[src/rtl/alu_operand_pkg.sv]
// Shared defaults, source-bus indices and the load priority encoder for the ALU operand register.
package alu_operand_pkg;

  localparam int unsigned DEF_WIDTH   = 8;
  localparam int unsigned DEF_NUM_SRC = 3;
  localparam int unsigned DEF_DEPTH   = 2;
  localparam int unsigned MAX_SRC     = 32;

  typedef enum int unsigned {
    SRC_DATA_BUS = 0,
    SRC_ADDR_LOW = 1,
    SRC_CONST    = 2
  } src_idx_e;

  // Lowest set bit wins; returns 0 when nothing is requested (caller qualifies with |load_en).
  function automatic int unsigned prio_sel(input logic [MAX_SRC-1:0] load_en);
    int unsigned idx;
    logic        found;
    idx   = 0;
    found = 1'b0;
    for (int unsigned i = 0; i < MAX_SRC; i++) begin
      if (load_en[i] && !found) begin
        idx   = i;
        found = 1'b1;
      end
    end
    return idx;
  endfunction

endpackage

[src/rtl/operand_fifo.sv]
// Small FIFO holding staged ALU operands; occupancy is tracked by count rather than pointer compare.
module operand_fifo #(
  parameter int unsigned WIDTH = 8,
  parameter int unsigned DEPTH = 2
) (
  input  logic                       clk,
  input  logic                       rst_n,
  input  logic                       push,
  input  logic                       pop,
  input  logic [WIDTH-1:0]           din,
  output logic [WIDTH-1:0]           head,
  output logic [$clog2(DEPTH+1)-1:0] count,
  output logic                       full
);

  localparam int unsigned PTR_W = $clog2(DEPTH);
  localparam int unsigned CNT_W = $clog2(DEPTH+1);

  logic [WIDTH-1:0] mem [DEPTH];
  logic [PTR_W-1:0] wr_ptr;
  logic [PTR_W-1:0] rd_ptr;

  always_ff @(posedge clk) begin
    if (push) mem[wr_ptr] <= din;
  end

  always_ff @(posedge clk or negedge rst_n) begin
    if (!rst_n) begin
      wr_ptr <= '0;
      rd_ptr <= '0;
      count  <= '0;
    end else begin
      if (push) wr_ptr <= wr_ptr + PTR_W'(1);
      if (pop)  rd_ptr <= rd_ptr + PTR_W'(1);
      case ({push, pop})
        2'b10:   count <= count + CNT_W'(1);
        2'b01:   count <= count - CNT_W'(1);
        default: count <= count;
      endcase
    end
  end

  assign head = mem[rd_ptr];
  assign full = (count == CNT_W'(DEPTH));

endmodule

[src/rtl/alu_operand_register.sv]
// ALU operand input register: priority source select, optional inversion, FIFO staging and
// a holding register that retains the last consumed operand while the queue is empty.
module alu_operand_register
  import alu_operand_pkg::*;
#(
  parameter int unsigned WIDTH   = DEF_WIDTH,
  parameter int unsigned NUM_SRC = DEF_NUM_SRC,
  parameter int unsigned DEPTH   = DEF_DEPTH
) (
  input  logic                       clk,
  input  logic                       rst_n,
  input  logic [NUM_SRC*WIDTH-1:0]   src_data,
  input  logic [NUM_SRC-1:0]         load_en,
  input  logic                       invert_en,
  output logic [WIDTH-1:0]           operand_out,
  output logic                       operand_valid,
  input  logic                       operand_ready,
  output logic [$clog2(DEPTH+1)-1:0] count,
  output logic                       full,
  output logic                       overflow,
  input  logic                       overflow_clr
);

  logic             load;
  logic             push;
  logic             pop;
  logic             drop;
  int unsigned      sel;
  logic [WIDTH-1:0] word;
  logic [WIDTH-1:0] head;
  logic [WIDTH-1:0] hold_q;

  always_comb begin
    load = |load_en;
    sel  = prio_sel(MAX_SRC'(load_en));
    word = src_data[sel*WIDTH +: WIDTH];
    if (invert_en) word = ~word;
  end

  assign operand_valid = (count != '0);
  assign pop           = operand_valid & operand_ready;
  // A full queue still accepts a load when the head leaves in the same cycle.
  assign push          = load & (!full | pop);
  assign drop          = load & full & !pop;

  operand_fifo #(
    .WIDTH (WIDTH),
    .DEPTH (DEPTH)
  ) u_fifo (
    .clk   (clk),
    .rst_n (rst_n),
    .push  (push),
    .pop   (pop),
    .din   (word),
    .head  (head),
    .count (count),
    .full  (full)
  );

  always_ff @(posedge clk or negedge rst_n) begin
    if (!rst_n) begin
      overflow <= 1'b0;
      hold_q   <= '0;
    end else begin
      if (drop)              overflow <= 1'b1;
      else if (overflow_clr) overflow <= 1'b0;
      if (pop) hold_q <= head;
    end
  end

  assign operand_out = operand_valid ? head : hold_q;

endmodule

[config.mk]
export PLATFORM = ihp-sg13g2
export DESIGN_NAME = alu_operand_register
export DESIGN_NICKNAME = d
export VERILOG_FILES = /design/src/rtl/alu_operand_pkg.sv /design/src/rtl/operand_fifo.sv /design/src/rtl/alu_operand_register.sv
export SDC_FILE = /design/constraint.sdc
export NUM_CORES = 1
export LEC_CHECK = 0
export CAP_MARGIN = 25
export CORE_MARGIN = 35
export CORE_UTILIZATION = 55
export CTS_CLUSTER_SIZE = 8
export DETAILED_ROUTE_END_ITERATION = 12
export DONT_BUFFER_PORTS = 1
export PLACE_DENSITY = 0.72
export SLEW_MARGIN = 5
export SYNTH_ARGS = -nofsm -noshare
export SYNTH_HDL_FRONTEND = slang
export SYNTH_SLANG_ARGS = --single-unit
[constraint.sdc]
create_clock -name clk -period 1.2 [get_ports clk]
set_input_delay 0.24 -clock clk [delete_from_list [all_inputs] [get_ports clk]]
set_output_delay 0.24 -clock clk [all_outputs]
set_load 0.005 [all_outputs]
Word level (Yosys, flattened, before mapping)
Memory sizes are Yosys's and may differ from the RTL's.
Cells that the tools add are included.
- bits in writable memories: 16
- bits in read-only memories: 0
- output and inout bits: 13
- logic and storage cells: 41
- input bits: 32
- bits in latches: 0
- register bits: 13
- memories: 1
- equality and inequality tests: 3
- bitwise operators: 6
- multiply operators: 0
- $lt $le $gt $ge: 0
- $add $sub $neg: 4
- shift operators: 1
- reduce and logical (&&, ||, !) cells: 10
- divide/modulo/power cells: 0
- muxes and demuxes: 11
- memories (memory ; words ; width ; read ports ; clocked after memory_dff ; wr ports ; line ; RTL):
    u_fifo.mem ; 2 ; 8 ; 1 ; 0 ; 1 ; operand_fifo.sv:19 ; logic [WIDTH-1:0] mem [DEPTH];
- operators with widths (kind ; number):
    $shiftx A24 B33 Y8 ; 1
    $mux W8 ; 2
    $not A8 Y8 ; 1
    $mux W1 ; 7
    $reduce_bool A2 Y1 ; 3
    $and A1 B1 Y1 ; 4
    $eq A2 B2 Y1 const B ; 2
    $logic_not A1 Y1 ; 4
    $pmux W2 S2 ; 1
    $reduce_or A3 Y1 ; 1
    $add A1 B1 Y1 const B ; 2
    $add A2 B1 Y2 const B ; 1
    $eq A2 B1 Y1 const B ; 1
    $logic_and A1 B1 Y1 ; 2
    $mux W2 ; 1
    $sub A2 B1 Y2 const B ; 1
    $or A1 B1 Y1 ; 1

Depth between registers and ports, before layout
Gate-level depths: netlist of the first run.
- word-level depth: 10
- gate-level depth with buffers: 6
- mapped depth without buffers: 4

Modules after synthesis
A second synthesis of the first run with hierarchy kept.
- cells, all modules: 122
- area, all modules: 2870.3 um2
- modules (own cells, without submodules) (module ; cells each ; sequential area each (um2) ; instances ; area an instance (um2)):
    operand_fifo ; 58 ; 979.8 ; 1 ; 1587.6
    alu_operand_register ; 64 ; 440.9 ; 1 ; 1282.8

Least setup slack after synthesis of the first run
Ideal clock, no wire load.
- path kind: register to register
- start point: register u_fifo.count[1]
- end point: memory u_fifo.mem[0][0]
- stages on the path, launching flop included: 6
- setup time: 0.118 ns
- slack: 0.162 ns
- period minus slack after synthesis: 1.038 ns
- required time: 1.082 ns
- path buffers: 1
- arrival: 0.921 ns
- cells stage by stage: dfrbpq_1 nor2b_2 buf_8 a221oi_1 or2_1 and3_1
- cells in the longest elaborated chain, start to end: 6
- elaborated cells on any way between the ends: 8
- classes of those cells: eq/ne (1); mux (2); bitwise (3); reduce/logical (2)
- RTL lines (item ; line ; RTL):
    start, declared ; operand_fifo.sv:12 ; output logic [$clog2(DEPTH+1)-1:0] count,
    start signal, assigned ; operand_fifo.sv:36 ; 2'b10: count <= count + CNT_W'(1);
    start signal, assigned ; operand_fifo.sv:37 ; 2'b01: count <= count - CNT_W'(1);
    start signal, assigned ; operand_fifo.sv:38 ; default: count <= count;
    $eq A2 B2 Y1 ; operand_fifo.sv:44 ; assign full = (count == CNT_W'(DEPTH));
    named net full ; alu_operand_register.sv:19 ; output logic full,
    $logic_not A1 Y1 ; alu_operand_register.sv:43 ; assign push = load & (!full | pop);
    $or A1 B1 Y1 ; alu_operand_register.sv:43 ;
    $and A1 B1 Y1 ; alu_operand_register.sv:43 ;
    $mux W1 ; operand_fifo.sv:24 ; if (push) mem[wr_ptr] <= din;
    $mux W1 (not written as such) ; operand_fifo.sv:24 ;
    end, declared ; operand_fifo.sv:19 ;
The timed path passes the listed nets, and every way through them passes these cells.

Worst setup path after layout of the first run
- start point: register u_fifo.count[1]
- end point: output port operand_out[1]
- cells in the longest elaborated chain, start to end: 2
- RTL lines (item ; line ; RTL):
    $reduce_bool A2 Y1 ; alu_operand_register.sv:40 ; assign operand_valid = (count != '0);
    $mux W8 ; alu_operand_register.sv:71 ; assign operand_out = operand_valid ? head : hold_q;
    end, declared ; alu_operand_register.sv:15 ; output logic [WIDTH-1:0] operand_out,
No other way between the ends.

==> results.md, run 1 <==
- Outcome: finished, final reports clean
- Clk sinks: 29
- DRC errors left: 0
- Drt pass-1 iters: 4
- CP Max Fanout: 8
- Port Buf Inserts: 0
- Final hold vios: 0
- Mapped cell area: 0.00360 sq mm
- Compound-Gate Fraction of Synth Area: 12.7%
- Crit Path Class: reg2out
- Routed wire length: 7020 microns
- Total CTS buffers: 9
- Fin crit share: 92.8%
- Clock share of power: 12.2%
- WL Metal2: 3210 microns
- Reg-to-Reg Start: u_fifo.count[1]
- Critical Path Max Stage Delay: 180 ps
- Pin count of the biggest net entering global routing: 29
- Final HPWL DP: 6020 microns
- Comb pwr share: 36.1%
- # rows: 20
- Clock transition at path regs: 40 ps
- Yosys reg bits: 29
- CP Data Required Time: 960 ps
- Net Sw Frac: 24.6%
- Synth Flop Type: dfrbpq_1
- Simple logic cell fraction of the synthesized area: 26.8%
- Seq pwr share: 51.8%
- Clock buffer depth: 2
- Grt total ovfl: 0
- Final setup viols: 0
- Post-Synthesis Cells: 234
- Metal4 routed WL: 33 microns
- Via/cell ratio: 6.23
- Critical Path Start Type: flip-flop
- Crit path max-delay cell type: dfrbpq_1
- Largest family of logic cells by synthesized area: simple AND/OR/NAND/NOR gates
- RePlAce Congestion: 0.523
- Worst slew pin tran: 414 ps
- Area delta synth->final: 8.17%
- Setup Skew: 2.16 ps
- Crit path DAT: 870 ps
- Share of cells above drive strength 1: 8.30%
- Int Power: 3.08 mW
- Max-fanout violation count: 0
- Yosys top cell by area: dfrbpq_1
- Post-place setup slack: 66.7 ps
- Vias in the first global route: 1767
- Core area: 0.00610 sq mm
- # fillers: 336
- Syn Area/Cell: 15.4 sq um
- Die ar.: 0.0228 sq mm
- Net Sw Power: 1.00 mW
- DR vias: 1651
- # Max-Cap Violations: 0
- Final max-slew violation count: 0
- RSZ-0062 raised after global routing: false
- Worst path bufs/invs: 2
- Antenna-violating nets left: 0
- N_diodes: 0
- First-pass GRT wire length: 10700 microns
- Initial antenna violation count: 0
- Ranking of synthesized cells by area: dfrbpq_1 (40%), mux2_1 (13%), nand3_1 (8.3%)
- Wire length on Metal3: 3770 microns
- H-tree depth: 3
- Clock latency at the later pin of the worst-skew pair: 210 ps
- CTS tree: built
- Worst hold margin: 124 ps
- Peak supply drop: 0.00786 V
- CP Cell Sequence: buf_2, nor2_2, buf_8, mux2_1
- Initial core utilization: 59.0%
- IO Count: 45
- WL/cell: 26.5 microns
- Overall Global Routing Usage: 4.26%
- Reg2reg end: u_fifo.mem[0][3]
- Max Clock Freq: 898 MHz
- Worst-case reg-to-reg path depth: 4
- Post-synthesis mux area share: 12.6%
- Yosys cell types: 24
- Num tapcells: 0
- Nets: 296
- Seq/Total Area, Yosys: 39.5%
- CP top delay family: buffers and inverters
- Fin util: 63.8%
- Yosys top cell area share: 39.5%
- Initial DRC count: 63
- Synth warn: 1
- Worst reg2reg setup slack: 130 ps
- Commonest non-fill, non-tap cell in the layout: nand3_1
- Commonest non-fill, non-tap cells in the layout: nand3_1 (33), dfrbpq_1 (29), mux2_1 (25), a22oi_1 (25), inv_1 (24)
- Die Y: 151 microns
- Pwr Density: 1050 mW/mm^2
- Min Clock Period, post-route: 1110 ps
- Setup bufs post-CTS: 0
- Xor and xnor area share after synthesis: 0.807%
- Pleak: 154 nW
- Slew HR: 83.5%
- Hold crit path type: in2async
- Post-Route Setup TNS: 0 ps
- Clock root cell: buf_4
- Die X: 151 microns
- Setup ws final: 85.9 ps
- Critical path capture point type: output pin
power groups by stage:
| stage | registers (mW) | clock network, mW | logic (mW) |
|---|---|---|---|
| 4_1_cts | 2.12 | 0.508 | 1.49 |
| 3_5_place_dp | 2.13 | 0 | 1.47 |
| 5_1_grt | 2.16 | 0.545 | 1.64 |
| 2_1_floorplan | 2.09 | 0 | 1.17 |
| 3_3_place_gp | 2.12 | 0 | 1.43 |
| 6_report | 2.11 | 0.496 | 1.47 |
final cells by class:
| type | instances | area (sq um) | share of cell area [%] |
|---|---|---|---|
| repair buffers | 18 | 180 | 4.62 |
| flip-flops and latches | 29 | 1420 | 36.5 |
| multi-input cells | 168 | 1910 | 49.0 |
| tie cells | 16 | 116 | 2.99 |
| clock buffers | 9 | 131 | 3.36 |
| inverters | 22 | 122 | 3.13 |
| clock inverters | 3 | 16.3 | 0.420 |
worst max path at each step:
| stage | startpoint | end | slack, ps | cells after the start |
|---|---|---|---|---|
| 3_3_place_gp | load_en[1] | u_fifo.mem[1][3] | 100 | 6 |
| 3_5_place_dp | load_en[1] | u_fifo.mem[0][3] | 70 | 6 |
| 5_1_grt | u_fifo.count[1] | operand_out[4] | 7 | 4 |
| 2_1_floorplan | u_fifo.count[1] | u_fifo.mem[0][0] | 160 | 5 |
| 4_1_cts | u_fifo.count[0] | operand_out[6] | 30 | 4 |
| 6_report | u_fifo.count[1] | operand_out[1] | 90 | 4 |
layer usage:
metal	vias to the layer above	track usage (%)	share of wire (%)
Metal1	897	-	-
Metal2	736	8.92	46
Metal3	16	8.17	54
Metal4	2	0	0.47
Metal5	-	0	0.057
flip-flops by register name (all words and copies together) (netlist names):
| name | cells |
|---|---|
| u_fifo.wr_ptr | 1 |
| hold_q | 8 |
| u_fifo.count | 2 |
| u_fifo.mem | 16 |
| u_fifo.rd_ptr | 1 |
| overflow | 1 |
kinds of logic (layout without fill, tap and decap cells):
| group | count (synthesis) | count (layout) |
|---|---|---|
| AOI/OAI and AO/OA | 42 | 42 |
| other | 1 | 16 |
| buffers and inverters | 36 | 52 |
| muxes | 25 | 25 |
| and+or+nand+nor | 99 | 99 |
| xor gates and xnor gates | 2 | 2 |
| DFF | 29 | 29 |
synthesized netlist by cell type, types with 3 or more instances:
library cell and n:
a22oi_1 25, mux2_1 25, and3_1 17, nor2b_1 18, nand2_1 3, o21ai_1 9, dfrbpq_1 29, nand3_1 33
inv_1 21, or2_1 17, nor2_1 4, a221oi_1 6, buf_2 4, buf_1 8
worst register-to-register path: cells and delay by family (launching register included):
family | cells | stage delay, ps
compound gates | 1 | 390
flops | 1 | 180
simple gates | 3 | 390
repair_timing:
action	CTS	global route
gates resized for setup	2	3
hold buffers	0	0
endpoints found under the setup margin	8	8
per-stage QoR:
stage	std cells	instance area [sq um]	power (mW)
final	265	3890	4.08
after global routing	265	3890	4.35
after CTS	265	3870	4.12
after detailed placement	253	3720	3.60
after global placement	253	3720	3.55
after floorplan	249	3710	3.26
Power figures use the tool's default switching activity.
==> run 2, diff against run 1 <==
--- a/config.mk
+++ b/config.mk
@@ -11,7 +11,7 @@
 export CTS_CLUSTER_SIZE = 8
 export DETAILED_ROUTE_END_ITERATION = 12
 export DONT_BUFFER_PORTS = 1
-export PLACE_DENSITY = 0.72
+export PLACE_DENSITY = 0.68
 export SLEW_MARGIN = 5
 export SYNTH_ARGS = -nofsm -noshare
 export SYNTH_HDL_FRONTEND = slang
==> run 2 against run 1 <==
  * Clock skew is 2.6 ps higher
  * Hold slack worse by 2.4 ps
  * Clock-buffer cell count stayed put
==> results.md, run 2 (synthesized netlist as in run 1, its figures left out) <==
- Outcome: finished, final reports clean
- Dpl cells: 255 (+0.79%)
- Most flops, register: u_fifo.mem
- IO Count: 45 (unchanged)
- Post-Route Setup TNS: 0 ps (unchanged)
- # Max-Cap Violations: 0 (unchanged)
- Overall Global Routing Usage: 4.96% (+0.69 points)
- # rows: 20 (unchanged)
- Fin util: 63.7% (about the same)
- Final HPWL DP: 6600 microns (+9.7%)
- Die ar.: 0.0228 sq mm (unchanged)
- Num tapcells: 0 (unchanged)
- Net Sw Frac: 25.8% (+1.2 points)
- Critical Path Start Type: flip-flop
- Clk sinks: 29 (unchanged)
- CP Cell Sequence: buf_4, mux2_1, mux2_1
- Antenna-violating nets left: 0 (unchanged)
- Pin count of the biggest net entering global routing: 29 (unchanged)
- Min Clock Period, post-route: 1120 ps (+5.55 ps)
- Via/cell ratio: 6.56 (+5.3%)
- H-tree depth: 3 (unchanged)
- Setup Skew: 4.76 ps (+2.59 ps)
- DRC errors left: 0 (unchanged)
- Clock buffer depth: 2 (unchanged)
- Clock transition at path regs: 40 ps (about the same)
- Crit path DAT: 880 ps (about the same)
- CP Max Fanout: 6 (-2)
- Initial DRC count: 152 (+140%)
- Crit path max-delay cell type: dfrbpq_2
- Port Buf Inserts: 0 (unchanged)
- Worst slew pin tran: 279 ps (-135 ps)
- Critical Path Max Stage Delay: 210 ps (+30 ps)
- Hold crit path type: in2async
- Initial antenna violation count: 0 (unchanged)
- Comb pwr share: 35.4% (-0.7 points)
- CP Data Required Time: 960 ps (about the same)
- Crit Path Class: reg2out
- WL/cell: 30.7 microns (+16%)
- Largest register FFs: 16 (unchanged)
- Clock root cell: buf_4
- Clock share of power: 12.6% (+0.4 points)
- Nets: 299 (+1.0%)
- Seq pwr share: 52.0% (+0.2 points)
- Die X: 151 microns (unchanged)
- Commonest non-fill, non-tap cells in the layout: nand3_1 (33), dfrbpq_1 (28), mux2_1 (25), a22oi_1 (25), inv_1 (24)
- Pwr Density: 1060 mW/mm^2 (+1.2%)
- Share of cells above drive strength 1: 7.84% (-0.47 points)
- Worst hold margin: 122 ps (-2.37 ps)
- N_diodes: 0 (unchanged)
- Final max-slew violation count: 0 (unchanged)
- DR vias: 1759 (+6.5%)
- First-pass GRT wire length: 12200 microns (+14%)
- Area delta synth->final: 8.07% (about the same)
- Net Sw Power: 1.07 mW (+6.2%)
- Pleak: 155 nW (+0.60%)
- Commonest non-fill, non-tap cell in the layout: nand3_1
- Routed wire length: 8220 microns (+17%)
- Vias in the first global route: 1758 (-0.51%)
- Slew HR: 88.9% (+5.4 points)
- Max-fanout violation count: 0 (unchanged)
- Regs by FF count: u_fifo.mem x16, hold_q x8, u_fifo.count x2
- RePlAce Congestion: 0.538 (+2.8%)
- Critical path capture point type: output pin
- Fin crit share: 93.3% (+0.46 points)
- Final setup viols: 0 (unchanged)
- Non-Filler Instances: 268 (+1.1%)
- Core area: 0.00610 sq mm (unchanged)
- Max Clock Freq: 893 MHz (-0.50%)
- Drt pass-1 iters: 4 (unchanged)
- Final hold vios: 0 (unchanged)
- Grt total ovfl: 0 (unchanged)
- Int Power: 3.06 mW (-0.60%)
- Clock latency at the later pin of the worst-skew pair: 220 ps (about the same)
- CTS tree: built
- Total CTS buffers: 9 (unchanged)
- Die Y: 151 microns (unchanged)
- Peak supply drop: 0.00454 V (-42%)
- Initial core utilization: 59.0% (unchanged)
- Most used cell, CP: mux2_1
==> run 2: cell types whose count changed in the layout (fill, tap and decap cells not counted), sizes merged <==
cell	delta
buf	+3
==> run 2: metal layers <==
layer,global-route usage [%],wire (microns)
Metal2,12.6,4150
Metal3,7.76,3640
Metal4,0,429
Metal5,0,0
==> run 2: layout make-up <==
class	instances	area, sq um
multi-input combinational	168	1910
fill	329	2210
tie	16	116
inverter	22	122
clock inverter	3	16.3
sequential	29	1420
clock buffer	9	131
timing repair buffer	21	174
==> run 2: worst max-delay path, delay by kind of cell (launching register included) <==
kind	cells	cell delay [ps]
DFF	1	210
muxes	2	330
buffers and inverters	1	130
==> run 2: power by group through the flow <==
stage,Clock (mW),Combinational (mW),Sequential (mW)
CTS,0.536,1.49,2.16
detailed placement,0,1.47,2.17
floorplan,0,1.17,2.09
global placement,0,1.43,2.15
global route,0.581,1.61,2.20
finish,0.520,1.46,2.15
==> run 2: worst paths after layout <==
check,from,endpoint,slack [ps],cells past startpoint
max reg2reg,u_fifo.count[0],u_fifo.mem[1][6],90,5
max,u_fifo.rd_ptr,operand_out[4],80,3
min,rst_n,u_fifo.count[0],120,0
max in group asynchronous,rst_n,u_fifo.wr_ptr,1060,0
min in group clk,overflow_clr,overflow,180,3
min reg2reg,hold_q[6],hold_q[6],320,1
==> run 2: what timing repair did <==
item                                    CTS  global route
endpoints found under the setup margin    9            11
pin swaps                                 1             1
setup buffers                             0             1
endpoints found under the hold margin     0             0
resized for setup                         3             2
hold buffers                              0             0
==> run 2: metrics by stage <==
| step | power [mW] | instance area, sq um | worst slack (ps) |
|---|---|---|---|
| after CTS | 4.18 | 3870 | 11.0 |
| after detailed placement | 3.63 | 3720 | 1.36 |
| after floorplan | 3.26 | 3710 | 162 |
| after global placement | 3.58 | 3720 | 76.6 |
| after global routing | 4.39 | 3890 | -0.0996 |
| final | 4.13 | 3890 | 80.3 |
==> run 3, diff against run 2 <==
--- a/config.mk
+++ b/config.mk
@@ -11,7 +11,7 @@
 export CTS_CLUSTER_SIZE = 8
 export DETAILED_ROUTE_END_ITERATION = 12
 export DONT_BUFFER_PORTS = 1
-export PLACE_DENSITY = 0.68
+export PLACE_DENSITY = 0.79
 export SLEW_MARGIN = 5
 export SYNTH_ARGS = -nofsm -noshare
 export SYNTH_HDL_FRONTEND = slang
==> run 3 against run 2 <==
  * Final area is 0.14% lower
  * Global-route usage is 0.72 points lower
  * Clock power is 3% lower
  * Maximum frequency is 1.4% lower
  * Power is 0.32% lower
  * Clock-buffer cell count stayed put
  * Clock skew is 2.4 ps lower
  * Critical endpoint is now operand_out[2]
==> results.md, run 3 (synthesized netlist as in run 1, its figures left out) <==
- Total CTS buffers: 9 (unchanged)
- Antenna-violating nets left: 0 (unchanged)
- Seq pwr share: 51.7% (-0.3 points)
- WL/cell: 26.4 microns (-14%)
- Clock buffer depth: 2 (unchanged)
- Clock transition at path regs: 40 ps (about the same)
- Routed wire length: 7010 microns (-15%)
- Final hold vios: 0 (unchanged)
- DR vias: 1639 (-6.8%)
- First-pass GRT wire length: 10600 microns (-13%)
- Crit path DAT: 900 ps (+20 ps)
- Nets: 296 (-1.0%)
- Initial antenna violation count: 0 (unchanged)
- Crit Path Class: reg2out
- Initial core utilization: 59.0% (unchanged)
- # rows: 20 (unchanged)
- Final max-slew violation count: 0 (unchanged)
- Die X: 151 microns (unchanged)
- # fillers: 337 (+2.4%)
- Final setup viols: 0 (unchanged)
- Clock share of power: 12.2% (-0.4 points)
- Reg-to-Reg Start: u_fifo.count[1]
- Net Sw Frac: 25.0% (-0.85 points)
- Pin count of the biggest net entering global routing: 29 (unchanged)
- RePlAce Congestion: 0.526 (-2.3%)
- Worst reg2reg setup slack: 90 ps (about the same)
- Drt pass-1 iters: 4 (unchanged)
- Max Clock Freq: 880 MHz (-1.4%)
- Commonest non-fill, non-tap cell in the layout: nand3_1
- CP Max Fanout: 5 (-1)
- CTS tree: built
- Vias in the first global route: 1799 (+2.3%)
- Fin crit share: 94.7% (+1.3 points)
- Overall Global Routing Usage: 4.24% (-0.72 points)
- Largest register FFs: 16 (unchanged)
- Num tapcells: 0 (unchanged)
- Via/cell ratio: 6.18 (-5.8%)
- Setup ws final: 64.2 ps (-16.2 ps)
- CP Data Required Time: 960 ps (about the same)
- Post-Route Setup TNS: 0 ps (unchanged)
- H-tree depth: 3 (unchanged)
- Critical Path Start Type: flip-flop
- Commonest non-fill, non-tap cells in the layout: nand3_1 (33), dfrbpq_1 (28), mux2_1 (25), a22oi_1 (25), inv_1 (24)
- Critical path capture point type: output pin
- Share of cells above drive strength 1: 9.43% (+1.6 points)
- Comb pwr share: 36.1% (+0.7 points)
- Grt total ovfl: 0 (unchanged)
- Clock root cell: buf_4
- Worst-case reg-to-reg path depth: 4 (-1)
- Regs by FF count: u_fifo.mem x16, hold_q x8, u_fifo.count x2
- Post-route design area: 0.00388 sq mm (-0.14%)
- Worst slew pin tran: 459 ps (+179 ps)
- Initial DRC count: 129 (-15%)
- Core area: 0.00610 sq mm (unchanged)
- Clk sinks: 29 (unchanged)
- Max-fanout violation count: 0 (unchanged)
- Net Sw Power: 1.03 mW (-3.6%)
- Clock latency at the later pin of the worst-skew pair: 210 ps (about the same)
- Setup Skew: 2.40 ps (-2.35 ps)
- Area delta synth->final: 7.92%
- # Max-Cap Violations: 0 (unchanged)
- Final HPWL DP: 5910 microns (-11%)
- Register area: 0.00142 sq mm (unchanged)
- Slew HR: 81.7% (-7.1 points)
- Post-place setup slack: 5.01 ps (+3.66 ps)
- Pleak: 154 nW (-0.55%)
- IO Count: 45 (unchanged)
- Outcome: finished, final reports clean
- Hold crit path type: in2async
- Peak supply drop: 0.0120 V (+160%)
- N_diodes: 0 (unchanged)
- DRC errors left: 0 (unchanged)
- Area taken by multi-input logic gates: 0.00191 sq mm (unchanged)
- Die Y: 151 microns (unchanged)
- CTS Hold Bufs: 0 (unchanged)
- Most flops, register: u_fifo.mem
- Pwr Density: 1060 mW/mm^2 (-0.18%)
- Reg2reg end: u_fifo.mem[0][3]
- Port Buf Inserts: 0 (unchanged)
- Cell area after placement: 0.00368 sq mm (-0.93%)
- Die ar.: 0.0228 sq mm (unchanged)
- Int Power: 3.09 mW (+0.83%)
- Min Clock Period, post-route: 1140 ps (+16.2 ps)
- RSZ-0062 raised after global routing: false
[run 3: how the worst max path moves through the flow]
stage                    startpoint  cells past startpoint                to  slack [ps]
floorplan           u_fifo.count[1]                      5  u_fifo.mem[0][0]         160
global placement      operand_ready                      4  u_fifo.mem[0][3]          20
detailed placement       load_en[1]                      6  u_fifo.mem[1][7]           5
CTS                 u_fifo.count[0]                      4    operand_out[2]           6
global route          u_fifo.rd_ptr                      3    operand_out[2]           2
finish                u_fifo.rd_ptr                      3    operand_out[2]          60
[run 3: worst max-delay path, cell delays in order, from the launching register on]
cell      delay, ps
dfrbpq_2        220
buf_4           130
mux2_1          180
mux2_1          160
[run 3: cell type report]
type,instances,area share (%)
Inverter,22,3.13
Tie cell,16,2.99
Clock inverter,3,0.421
Sequential cell,29,36.7
Multi-Input combinational cell,168,49.1
Timing Repair Buffer,18,4.35
Clock buffer,9,3.37
[run 3: power by group through the flow]
stage	Combinational, mW	Sequential (mW)	Clock (mW)
after floorplan	1.17	2.09	0
after global placement	1.41	2.12	0
after detailed placement	1.45	2.14	0
after CTS	1.46	2.13	0.518
after global routing	1.64	2.16	0.553
final	1.48	2.13	0.503
[run 3: metrics by stage]
step | hold WS [ps] | std cells | util, % | power (mW)
4_1_cts | 124 | 262 | 62.9 | 4.12
5_1_grt | 112 | 265 | 63.7 | 4.36
6_report | 124 | 265 | 63.7 | 4.11
3_5_place_dp | 312 | 250 | 60.4 | 3.59
2_1_floorplan | 299 | 249 | - | 3.26
3_3_place_gp | 308 | 250 | 60.4 | 3.53
[run 3: routing by layer]
layer / track usage (%) / vias to the layer above / routed length (microns) / share of wire, %
Metal2: 8.52 / 723 / 3230 / 46
Metal5: 0 / - / 0 / 0
Metal3: 8.41 / 16 / 3710 / 53
Metal1: - / 900 / - / -
Metal4: 0 / 0 / 64 / 0.91
[run 3: timing repair]
item,in CTS,in global routing
gates resized for setup,2,4
endpoints found under the hold margin,0,0
pin swaps,0,3
endpoints found under the setup margin,8,24
setup buffers,0,3
